### config.mk
export PLATFORM = asap7
export DESIGN_NAME = mips_multicycle_ctrl
export DESIGN_NICKNAME = d
export VERILOG_FILES = /design/src/rtl/mips_pkg.sv /design/src/rtl/mips_ctrl_outdec.sv /design/src/rtl/mips_multicycle_ctrl.sv
export SDC_FILE = /design/constraint.sdc
export NUM_CORES = 1
export LEC_CHECK = 0
export BUFFER_PORTS_ARGS = -buffer_cell BUFx4_ASAP7_75t_R
export CELL_PAD_IN_SITES_DETAIL_PLACEMENT = 1
export CELL_PAD_IN_SITES_GLOBAL_PLACEMENT = 1
export CORE_MARGIN = 1.5
export CORE_UTILIZATION = 44
export CORNER = TC
export DETAILED_ROUTE_END_ITERATION = 16
export MAX_ROUTING_LAYER = M5
export PLACE_DENSITY_LB_ADDON = 0.2
export SLEW_MARGIN = 25
export SYNTH_ARGS = -nofsm -noshare
export SYNTH_HDL_FRONTEND = slang
export SYNTH_HIERARCHICAL = 1
export SYNTH_MINIMUM_KEEP_SIZE = 0
export SYNTH_SLANG_ARGS = --single-unit
### constraint.sdc
# times in ps, capacitances in fF
create_clock -name clk -period 700 [get_ports clk]
set_input_delay 105 -clock clk [delete_from_list [all_inputs] [get_ports clk]]
set_output_delay 105 -clock clk [all_outputs]
set_load 10 [all_outputs]
### src/rtl/mips_pkg.sv
// mips_pkg: opcode, control-field and state encodings shared by the multicycle controller
package mips_pkg;
  localparam logic [5:0] OP_RTYPE = 6'b000000;
  localparam logic [5:0] OP_LW    = 6'b100011;
  localparam logic [5:0] OP_SW    = 6'b101011;
  localparam logic [5:0] OP_BEQ   = 6'b000100;
  localparam logic [5:0] OP_BNE   = 6'b000101;
  localparam logic [5:0] OP_ADDI  = 6'b001000;
  localparam logic [5:0] OP_ANDI  = 6'b001100;
  localparam logic [5:0] OP_ORI   = 6'b001101;
  localparam logic [5:0] OP_SLTI  = 6'b001010;
  localparam logic [5:0] OP_J     = 6'b000010;
  localparam logic [5:0] OP_JAL   = 6'b000011;
  localparam logic [5:0] FUNC_JR  = 6'b001000;
  localparam logic [2:0] ALU_ADD   = 3'd0;
  localparam logic [2:0] ALU_SUB   = 3'd1;
  localparam logic [2:0] ALU_RTYPE = 3'd2;
  localparam logic [2:0] ALU_AND   = 3'd3;
  localparam logic [2:0] ALU_OR    = 3'd4;
  localparam logic [2:0] ALU_SLT   = 3'd5;
  localparam logic [1:0] PC_ALU    = 2'd0;
  localparam logic [1:0] PC_ALUOUT = 2'd1;
  localparam logic [1:0] PC_JUMP   = 2'd2;
  localparam logic [1:0] PC_RS     = 2'd3;
  localparam logic [1:0] RD_RT = 2'd0;
  localparam logic [1:0] RD_RD = 2'd1;
  localparam logic [1:0] RD_RA = 2'd2;
  localparam logic [1:0] M2R_ALU = 2'd0;
  localparam logic [1:0] M2R_MDR = 2'd1;
  localparam logic [1:0] M2R_PC  = 2'd2;
  localparam logic [1:0] SRCB_B   = 2'd0;
  localparam logic [1:0] SRCB_4   = 2'd1;
  localparam logic [1:0] SRCB_IMM = 2'd2;
  localparam logic [1:0] SRCB_BR  = 2'd3;
  typedef enum logic [3:0] {
    S_IDLE, S_FETCH, S_DECODE, S_EXEC_R, S_WB_R, S_EXEC_I, S_WB_I, S_ADDR,
    S_MEM_RD, S_WB_MEM, S_MEM_WR, S_BRANCH, S_JUMP, S_JAL, S_JR, S_TRAP
  } state_t;
  typedef struct packed {
    logic       pc_write;
    logic       pc_write_cond;
    logic       branch_ne;
    logic [1:0] pc_src;
    logic       ir_write;
    logic       iord;
    logic       mem_read;
    logic       mem_write;
    logic       reg_write;
    logic [1:0] reg_dst;
    logic [1:0] mem_to_reg;
    logic       alu_src_a;
    logic [1:0] alu_src_b;
    logic [2:0] alu_op;
  } ctrl_t;
  function automatic state_t decode_op(input logic [5:0] op, input logic [5:0] func);
    if (op == OP_RTYPE) return (func == FUNC_JR) ? S_JR : S_EXEC_R;
    if (op == OP_LW || op == OP_SW) return S_ADDR;
    if (op == OP_BEQ || op == OP_BNE) return S_BRANCH;
    if (op == OP_ADDI || op == OP_ANDI || op == OP_ORI || op == OP_SLTI) return S_EXEC_I;
    if (op == OP_J) return S_JUMP;
    if (op == OP_JAL) return S_JAL;
    return S_TRAP;
  endfunction
endpackage

### src/rtl/mips_ctrl_outdec.sv
// mips_ctrl_outdec: combinational state -> control word; inputs state, captured opcode, mem_ready; output ctrl
module mips_ctrl_outdec
  import mips_pkg::*;
(
  input  state_t     state,
  input  logic [5:0] op_q,
  input  logic       mem_ready,
  output ctrl_t      ctrl
);
  always_comb begin
    ctrl = '0;
    case (state)
      S_FETCH: begin
        ctrl.mem_read  = 1'b1;
        ctrl.alu_src_b = SRCB_4;
        ctrl.ir_write  = mem_ready;
        ctrl.pc_write  = mem_ready;
      end
      S_DECODE: ctrl.alu_src_b = SRCB_BR;
      S_EXEC_R: begin
        ctrl.alu_src_a = 1'b1;
        ctrl.alu_op    = ALU_RTYPE;
      end
      S_WB_R: begin
        ctrl.reg_write = 1'b1;
        ctrl.reg_dst   = RD_RD;
      end
      S_EXEC_I: begin
        ctrl.alu_src_a = 1'b1;
        ctrl.alu_src_b = SRCB_IMM;
        ctrl.alu_op    = op_q == OP_ANDI ? ALU_AND :
                         op_q == OP_ORI  ? ALU_OR  :
                         op_q == OP_SLTI ? ALU_SLT : ALU_ADD;
      end
      S_WB_I: ctrl.reg_write = 1'b1;
      S_ADDR: begin
        ctrl.alu_src_a = 1'b1;
        ctrl.alu_src_b = SRCB_IMM;
      end
      S_MEM_RD: begin
        ctrl.mem_read = 1'b1;
        ctrl.iord     = 1'b1;
      end
      S_WB_MEM: begin
        ctrl.reg_write  = 1'b1;
        ctrl.mem_to_reg = M2R_MDR;
      end
      S_MEM_WR: begin
        ctrl.mem_write = 1'b1;
        ctrl.iord      = 1'b1;
      end
      S_BRANCH: begin
        ctrl.alu_src_a     = 1'b1;
        ctrl.alu_op        = ALU_SUB;
        ctrl.pc_write_cond = 1'b1;
        ctrl.pc_src        = PC_ALUOUT;
        ctrl.branch_ne     = op_q == OP_BNE;
      end
      S_JUMP: begin
        ctrl.pc_write = 1'b1;
        ctrl.pc_src   = PC_JUMP;
      end
      S_JAL: begin
        ctrl.pc_write   = 1'b1;
        ctrl.pc_src     = PC_JUMP;
        ctrl.reg_write  = 1'b1;
        ctrl.reg_dst    = RD_RA;
        ctrl.mem_to_reg = M2R_PC;
      end
      S_JR: begin
        ctrl.pc_write = 1'b1;
        ctrl.pc_src   = PC_RS;
      end
      default: ;
    endcase
  end
endmodule

### src/rtl/mips_multicycle_ctrl.sv
// mips_multicycle_ctrl: multicycle MIPS control FSM; inputs op/func/zero/mem_ready, outputs datapath controls, sticky illegal, debug state and retired count
module mips_multicycle_ctrl
  import mips_pkg::*;
#(
  parameter int STATE_W = 4,
  parameter int CNT_W   = 32
) (
  input  logic               clk,
  input  logic               reset,
  input  logic [5:0]         op,
  input  logic [5:0]         func,
  input  logic               zero,
  input  logic               mem_ready,
  output logic               pc_write,
  output logic               pc_write_cond,
  output logic               branch_ne,
  output logic [1:0]         pc_src,
  output logic               ir_write,
  output logic               iord,
  output logic               mem_read,
  output logic               mem_write,
  output logic               reg_write,
  output logic [1:0]         reg_dst,
  output logic [1:0]         mem_to_reg,
  output logic               alu_src_a,
  output logic [1:0]         alu_src_b,
  output logic [2:0]         alu_op,
  output logic               illegal,
  output logic [STATE_W-1:0] state,
  output logic [CNT_W-1:0]   retired
);
  state_t     state_q, nxt;
  logic [5:0] op_q;
  logic       retire;
  ctrl_t      ctrl;
  // zero only matters to the datapath's branch-taken logic, not to sequencing
  logic       unused_zero;
  assign unused_zero = zero;
  always_comb begin
    nxt = state_q;
    case (state_q)
      S_IDLE:   nxt = S_FETCH;
      S_FETCH:  nxt = mem_ready ? S_DECODE : S_FETCH;
      S_DECODE: nxt = decode_op(op, func);
      S_EXEC_R: nxt = S_WB_R;
      S_EXEC_I: nxt = S_WB_I;
      S_ADDR:   nxt = op_q == OP_SW ? S_MEM_WR : S_MEM_RD;
      S_MEM_RD: nxt = mem_ready ? S_WB_MEM : S_MEM_RD;
      S_MEM_WR: nxt = mem_ready ? S_FETCH : S_MEM_WR;
      S_TRAP:   nxt = S_TRAP;
      default:  nxt = S_FETCH;
    endcase
  end
  // Every path into FETCH other than IDLE start-up or a FETCH wait ends an instruction
  assign retire = nxt == S_FETCH && state_q != S_FETCH && state_q != S_IDLE;
  // func is consumed only by the DECODE branch, so only op needs a captured copy
  always_ff @(posedge clk or posedge reset)
    if (reset) begin
      state_q <= S_IDLE;
      op_q    <= '0;
      illegal <= 1'b0;
      retired <= '0;
    end else begin
      state_q <= nxt;
      if (state_q == S_DECODE) op_q <= op;
      if (nxt == S_TRAP) illegal <= 1'b1;
      if (retire) retired <= retired + CNT_W'(1);
    end
  mips_ctrl_outdec u_outdec (
    .state     (state_q),
    .op_q      (op_q),
    .mem_ready (mem_ready),
    .ctrl      (ctrl)
  );
  assign state         = STATE_W'(state_q);
  assign pc_write      = ctrl.pc_write;
  assign pc_write_cond = ctrl.pc_write_cond;
  assign branch_ne     = ctrl.branch_ne;
  assign pc_src        = ctrl.pc_src;
  assign ir_write      = ctrl.ir_write;
  assign iord          = ctrl.iord;
  assign mem_read      = ctrl.mem_read;
  assign mem_write     = ctrl.mem_write;
  assign reg_write     = ctrl.reg_write;
  assign reg_dst       = ctrl.reg_dst;
  assign mem_to_reg    = ctrl.mem_to_reg;
  assign alu_src_a     = ctrl.alu_src_a;
  assign alu_src_b     = ctrl.alu_src_b;
  assign alu_op        = ctrl.alu_op;
endmodule
==> flow_summary.json, run 1 <==
{
  "design_area_um2": 51.3,
  "crit_cells": 9,
  "relSlewSlack": 0.590,
  "yosys_warnings": 33,
  "syn_area_um2": 41.1,
  "p_switching_mw": 0.201,
  "post-route-min-period_ps": 506,
  "synth_seq_cells": 43,
  "synth.avg_cell_area_um2": 0.136,
  "hpwl_um": 670,
  "clk_path_buf_depth": 2,
  "clkTransAtPathRegs_ps": 36,
  "drive_above_1_share": 0.387,
  "worstHoldPathType": "register to register",
  "cts_tree": "built",
  "cellPowerDensity_nw_per_um2": 7490,
  "cp_max_fo": 13,
  "dieArea_um2": 160,
  "h-tree-depth": 2,
  "seqPwrFrac": 0.245,
  "tightestPinTransition_ps": 131,
  "final_cell_mix": "BUFx4, INVx1, DFFASRHQNx1, TIEHIx1",
  "finalCritPeriodShare": 0.723,
  "drc": 0,
  "cts_setup_buffers": 0,
  "outcome": "complete, no violations",
  "grt_util_all_layers": 0.0851,
  "syn_inst": 302,
  "cts_resized": 0,
  "dr.pass1.iters": 3,
  "ant_nets": 0,
  "core_area_um2": 90.8,
  "ff2ff_path_depth": 9,
  "nNetsFinal": 423,
  "finalWirelength_um": 860,
  "postCtsHoldBufs": 0,
  "clock_latency_ps": 54,
  "grt_pass1_wl_um": 1430,
  "drv_slew": 0,
  "place_area_um2": 50.6,
  "peakVddDrop_mv": 4.21,
  "pin_count": 73,
  "avgViaCountPerCell": 6.23,
  "drt_first_iter_violations": 63,
  "rsz0062_at_grt": "no",
  "hold_violations": 0,
  "grt_pass1_vias": 2983,
  "cts-root-buf": "BUFx2",
  "yosysSeqAreaShare": 0.396,
  "finalClockSkew_ps": 5.09,
  "critPathBufInv": 3,
  "leakagePower_nw": 44.2,
  "final_common_cell": "BUFx4",
  "p_sw_frac": 0.522,
  "critPathMaxStageDelay_ps": 100,
  "clock-sinks": 43,
  "crit_family": "simple AND/OR/NAND/NOR gates",
  "die_y_um": 12.7,
  "end_kind": "register",
  "start_util": 0.453,
  "overflow": 0,
  "slowest_stage": "DFFASRHQNx1",
  "p_int_mw": 0.183,
  "n_antenna_cell": 0,
  "cap_violations": 0,
  "hold_path_depth": 2,
  "clkPwrFrac": 0.079,
  "setup_viol": 0,
  "crit_type": "register to register",
  "vias": 2964,
  "combPwrFrac": 0.676,
  "place_congestion": 0.554,
  "arrival_ps": 542,
  "path_cells": "INVx2 > AND4x1 > OA21x2 > AOI21x1 > OR5x1 > BUFx6f > BUFx6f > OR5x1 > XNOR2x1",
  "worstPathRequired_ps": 736,
  "area_delta_synth_final_pct": 24.7,
  "port_buffers": 71,
  "num_rows": 35,
  "die_w_um": 12.7,
  "grt_max_degree": 44,
  "wl_per_cell_um": 1.81,
  "timing.fmax_ghz": 1.98,
  "final.setup.tns_ps": 0,
  "synth_cell_types": 39,
  "cts_buffers": 5,
  "worstSetupStartpointType": "register"
}
-- cells by family (layout without fill, tap and decap cells) --
kind of cell              count (synthesis)  in the layout  share of synthesized area
other                                     1             43                    0.00106
DFF                                      43             43                      0.396
buffers and inverters                    81            143                      0.114
and+or+nand+nor                         107            107                      0.254
xor gates and xnor gates                 31             31                      0.124
AOI/OAI and AO/OA                        39             39                      0.111
-- registers in the layout, indices dropped and copies added (netlist names) --
name and flops:
illegal 1, op_q 6, retired 32, state 4
-- synth_stat cells (all sizes together) --
master,n,area share
OA21,13,0.032
OR3,21,0.045
INV,63,0.071
NOR2,4,0.0085
OR2,8,0.017
AO22,1,0.0032
NAND2,9,0.019
OAI22,1,0.0035
XNOR2,29,0.12
AO221,1,0.0035
AND3,12,0.032
AO32,1,0.0028
AO21,7,0.015
BUF,18,0.043
AOI21,2,0.0057
AND2,14,0.031
OR4,22,0.055
DFFASRHQN,43,0.40
OA31,1,0.0053
XOR2,2,0.0078
OAI21,6,0.017
AO31,2,0.011
OA211,4,0.011
OR5,11,0.031
AND4,6,0.015
TIEHI,1,0.0011
-- power by group through the flow --
stage | logic [mW] | registers, mW | clock network, mW
after global routing | 0.271 | 0.0956 | 0.0327
final | 0.260 | 0.0940 | 0.0303
after detailed placement | 0.254 | 0.0961 | 0
after floorplan | 0.228 | 0.0864 | 0
after CTS | 0.254 | 0.0941 | 0.0311
after global placement | 0.251 | 0.0959 | 0
-- final cells by class --
type                       instances  area [µm²]
clock buffer                       6       0.437
fill                             707        39.5
inverter                          63        2.92
multi-input combinational        177        20.1
sequential                        43        16.3
tap                               70        2.04
tie                               43        1.88
timing repair buffer              74        7.63
-- metal layers --
| layer | routed length (µm) | part of all wire | GRT usage |
|---|---|---|---|
| M7 | 0 | 0 | - |
| M6 | 0 | 0 | - |
| M5 | 38 | 0.044 | 0.0196 |
| M4 | 62 | 0.072 | 0.0222 |
| M3 | 422 | 0.49 | 0.135 |
| M2 | 336 | 0.39 | 0.142 |
-- per-stage QoR --
step           power, mW  hold WS [ps]  setup WS (ps)   util  cells
2_1_floorplan      0.314          73.6            278      -    344
3_3_place_gp       0.347          65.6            183  0.557    468
3_5_place_dp       0.350          67.1            178  0.557    468
4_1_cts            0.379          65.6            171  0.561    474
5_1_grt            0.399          66.9            177  0.565    476
6_report           0.384          64.4            194  0.565    476
-- final timing paths --
path	slack [ps]	from	endpoint
min in group asynchronous	99	reset	retired[0]
worst min-delay path	64	retired[31]	retired[31]
worst max-delay path	194	state[1]	retired[25]
worst max register to register	194	state[1]	retired[25]
max in group asynchronous	568	reset	retired[27]
worst min register to register	64	retired[31]	retired[31]
-- tightest hold or removal path: stages, from the launching register on --
cell	delay [ps]
DFFASRHQNx1	59
INVx1	16
XNOR2x1	10
No activity file was read; power rests on OpenSTA's default activity.
==> run 2: changes to the inputs <==
CORE_UTILIZATION = 39   (was 44)
clock period = 440 ps   (was 700 ps; I/O delays follow)
==> run 2 against run 1 <==
Against the previous run:
- power rose by 64%
- wire length increased by 1.2%
- largest power group unchanged
- via count increased by 1.2%
==> flow_summary.json, run 2 (synthesis results as in run 1) <==
{
  "final.setup.tns_ps": 0,
  "worstHoldPathType": "input pin to register",
  "postCtsHoldBufs": 0,
  "drv_slew": 0,
  "clock_latency_ps": 55,
  "cts_resized": 0,
  "dieArea_um2": 176,
  "nNetsFinal": 430,
  "place_congestion": 0.561,
  "core_area_um2": 102,
  "clk_path_buf_depth": 2,
  "multi_input_area_um2": 20.1,
  "clkTransAtPathRegs_ps": 37,
  "setup_viol": 0,
  "timing.fmax_ghz": 2.38,
  "cap_violations": 0,
  "grt_util_all_layers": 0.0779,
  "finalCritPeriodShare": 0.956,
  "wl_per_cell_um": 1.78,
  "dr.pass1.iters": 3,
  "rsz0062_at_grt": "no",
  "fill_cells": 731,
  "clock-sinks": 43,
  "num_rows": 37,
  "worstSetupStartpointType": "register",
  "cellPowerDensity_nw_per_um2": 12100,
  "ant_nets": 0,
  "outcome": "complete, no violations",
  "pin_count": 73,
  "drt_first_iter_violations": 53,
  "regArea_um2": 16.3,
  "tightestPinTransition_ps": 135,
  "final_common_cell": "BUFx4",
  "grt_pass1_wl_um": 1420,
  "hold_violations": 0,
  "final_cell_mix": "BUFx4, INVx1, DFFASRHQNx1, TIEHIx1",
  "cts_tree": "built",
  "finalClockSkew_ps": 5.10,
  "drc": 0,
  "largest_reg_flops": 32,
  "peakVddDrop_mv": 6.64,
  "arrival_ps": 355,
  "end_kind": "output port",
  "overflow": 0,
  "die_w_um": 13.3,
  "cts-root-buf": "BUFx2",
  "regMostFlops": "retired",
  "final_core_util": 0.513,
  "crit_type": "register to output port",
  "relSlewSlack": 0.577,
  "hpwl_um": 679,
  "cp_max_fo": 10,
  "drive_above_1_share": 0.399,
  "grt_pass1_vias": 2947,
  "avgViaCountPerCell": 6.15,
  "start_util": 0.403,
  "n_antenna_cell": 0,
  "vias": 3001,
  "post-route-min-period_ps": 421,
  "worstPathRequired_ps": 374,
  "cts_buffers": 5,
  "cts_setup_buffers": 0,
  "area_delta_synth_final_pct": 27.1,
  "leakagePower_nw": 45.6,
  "h-tree-depth": 2,
  "port_buffers": 71,
  "finalWirelength_um": 870,
  "grt_max_degree": 44,
  "die_y_um": 13.3
}
run 2: worst paths after layout:
| check | start | endpoint | slack (ps) | cells after the start |
|---|---|---|---|---|
| max | state[2] | branch_ne | 19 | 7 |
| min | mem_ready | state[1] | 48 | 3 |
| max reg2reg | retired[6] | retired[27] | 38 | 7 |
| min reg2reg | retired[31] | retired[31] | 63 | 2 |
| max in group asynchronous | reset | retired[31] | 346 | 3 |
| min in group asynchronous | reset | retired[3] | 55 | 3 |
run 2: per-layer routing:
layer,track usage,part of all wire,routed length (µm)
M7,-,0,0
M6,-,0,0
M5,0.0202,0.048,42
M4,0.0165,0.049,43
M3,0.115,0.48,416
M2,0.140,0.42,367
run 2: worst max-delay path: stages, from the launching register on:
cell and delay (ps):
DFFASRHQNx1 89, BUFx3 35, INVx1 39, INVx5 22, AND3x4 31, AND2x4 19, AND3x2 27, BUFx4 34
run 2: report_power, final:
group	total, mW	switching (mW)	internal (mW)	leakage (nW)
registers	0.144	0.0245	0.120	6.88
logic	0.422	0.261	0.161	37.9
clock network	0.0648	0.0361	0.0287	0.887
run 2: metrics by stage:
stage / instance area, µm² / std cells / total power [mW] / setup WS, ps / hold slack, ps
floorplan: 43.0 / 344 / 0.500 / 57.3 / 73.6
global placement: 51.5 / 481 / 0.569 / 48.7 / 65.6
detailed placement: 51.5 / 481 / 0.573 / 44.0 / 66.1
CTS: 52.3 / 488 / 0.637 / 15.9 / 44.9
global route: 52.3 / 488 / 0.656 / 1.29 / 43.8
finish: 52.3 / 488 / 0.631 / 19.2 / 48.0
run 2: layout make-up:
cell class,instances,area share
Multi-Input combinational cell,177,0.384
Sequential cell,43,0.312
Timing Repair Buffer,81,0.156
Inverter,63,0.0558
Tap cell,74,0.0413
Tie cell,43,0.0360
Clock buffer,7,0.0142
==> run 3: changes to the inputs <==
CAP_MARGIN = 20   (was not set)
PLACE_DENSITY_LB_ADDON = 0.08   (was 0.2)
==> run 3 against run 2 <==
Against the previous run:
- sequential power barely moved
- flip-flop and latch count unchanged
- core utilization is essentially flat
- hold slack about the same
- critical path depth is 1 lower
- wire length decreased by 1.0%
- count of clock-buffer cells in the layout stayed put
- setup slack improved by 12 ps
- highest routed layer unchanged
- clock power grew 4.2%
- die area unchanged
- cell area is essentially flat
- clock skew increased by 0.74 ps
==> flow_summary.json, run 3 (synthesis results as in run 1) <==
{
  "timing.fmax_ghz": 2.44,
  "ant_nets": 0,
  "h-tree-depth": 2,
  "cellPowerDensity_nw_per_um2": 12100,
  "drt_first_iter_violations": 78,
  "crit_type": "register to output port",
  "grt_max_degree": 44,
  "overflow": 0,
  "hold_violations": 0,
  "rsz0062_at_grt": "no",
  "cap_violations": 0,
  "wl_per_cell_um": 1.76,
  "tightestPinTransition_ps": 193,
  "die_w_um": 13.3,
  "final_common_cell": "BUFx4",
  "largest_reg_flops": 32,
  "dr.pass1.iters": 3,
  "core_area_um2": 102,
  "hold_ws_ps": 48.0,
  "leakagePower_nw": 45.7,
  "clock_latency_ps": 56,
  "nNetsFinal": 429,
  "cts_tree": "built",
  "num_rows": 37,
  "finalWirelength_um": 861,
  "cts-root-buf": "BUFx2",
  "worstHoldPathType": "input pin to register",
  "clkTransAtPathRegs_ps": 38,
  "pin_count": 73,
  "finalClockSkew_ps": 5.84,
  "r2r_setup_slack_ps": 38,
  "post-route-min-period_ps": 409,
  "place_congestion": 0.564,
  "relSlewSlack": 0.398,
  "avgViaCountPerCell": 6.13,
  "clock-sinks": 43,
  "final_cell_mix": "BUFx4, INVx1, DFFASRHQNx1, TIEHIx1",
  "cp_max_fo": 12,
  "arrival_ps": 343,
  "setup_viol": 0,
  "dieArea_um2": 176,
  "drive_above_1_share": 0.403,
  "area_delta_synth_final_pct": 27.1,
  "outcome": "complete, no violations",
  "hpwl_um": 681,
  "n_antenna_cell": 0,
  "final.setup.tns_ps": 0,
  "regMostFlops": "retired",
  "clk_path_buf_depth": 2,
  "end_kind": "output port",
  "drv_slew": 0,
  "cts_buffers": 5,
  "grt_pass1_vias": 2958,
  "port_buffers": 71,
  "drc": 0,
  "finalCritPeriodShare": 0.930,
  "die_y_um": 13.3,
  "worstSetupStartpointType": "register",
  "grt_pass1_wl_um": 1440,
  "grt_util_all_layers": 0.0784,
  "vias": 2990,
  "start_util": 0.403,
  "peakVddDrop_mv": 7.35,
  "worstPathRequired_ps": 374
}
==> run 3: cell count changes in the layout (fill, tap and decap cells not counted) <==
cell	previous run	this run
INVx3	0	1
INVx2	4	6
INVx1	57	55
BUFx3	9	8
==> run 3: final timing paths <==
check | from | to | cells past startpoint
hold reg to reg | retired[31] | retired[31] | 2
max in group asynchronous | reset | state[0] | 2
min in group asynchronous | reset | retired[28] | 2
setup / recovery | state[2] | branch_ne | 6
setup reg to reg | state[2] | retired[8] | 8
hold / removal | mem_ready | state[1] | 3
==> run 3: per-stage QoR <==
step | power [mW] | utilization | setup WS, ps | instance area, µm² | std cells
CTS | 0.637 | 0.513 | 3.64 | 52.3 | 488
detailed placement | 0.570 | 0.505 | 46.3 | 51.5 | 480
finish | 0.631 | 0.513 | 30.9 | 52.3 | 488
global placement | 0.568 | 0.505 | 47.7 | 51.5 | 480
global route | 0.656 | 0.513 | 13.0 | 52.3 | 488
floorplan | 0.500 | - | 57.3 | 43.0 | 344
==> run 3: area by class of cell <==
| cell class | instances | area, µm² |
|---|---|---|
| Timing Repair Buffer | 80 | 8.09 |
| Sequential cell | 43 | 16.3 |
| Inverter | 63 | 2.95 |
| Tie cell | 43 | 1.88 |
| Clock inverter | 1 | 0.0729 |
| Fill cell | 759 | 49.7 |
| Clock buffer | 7 | 0.744 |
| Tap cell | 74 | 2.16 |
| Multi-Input combinational cell | 177 | 20.1 |
==> run 3: critical path: stages, from the launching register on <==
cell and delay, ps:
DFFASRHQNx1 108, INVx2 47, INVx5 20, AND3x4 30, AND2x4 19, AND3x2 27, BUFx4 34
==> run 3: per-layer routing <==
layer	wire, µm	share of wire	track usage
M2	363	0.42	0.140
M3	413	0.48	0.117
M4	41	0.048	0.0169
M5	42	0.049	0.0199
M6	0	0	-
M7	0	0	-
==> run 3: report_power, final <==
part	switching (mW)	total (mW)	internal [mW]
logic	0.258	0.417	0.159
clock network	0.0378	0.0675	0.0297
registers	0.0262	0.146	0.120
total	0.322	0.631	0.309
==> run 3: what timing repair did <==
action / CTS / global route
endpoints found under the setup margin: 0 / 3
setup buffers: 0 / 0
gates resized for setup: 0 / 1
hold buffers: 0 / 0
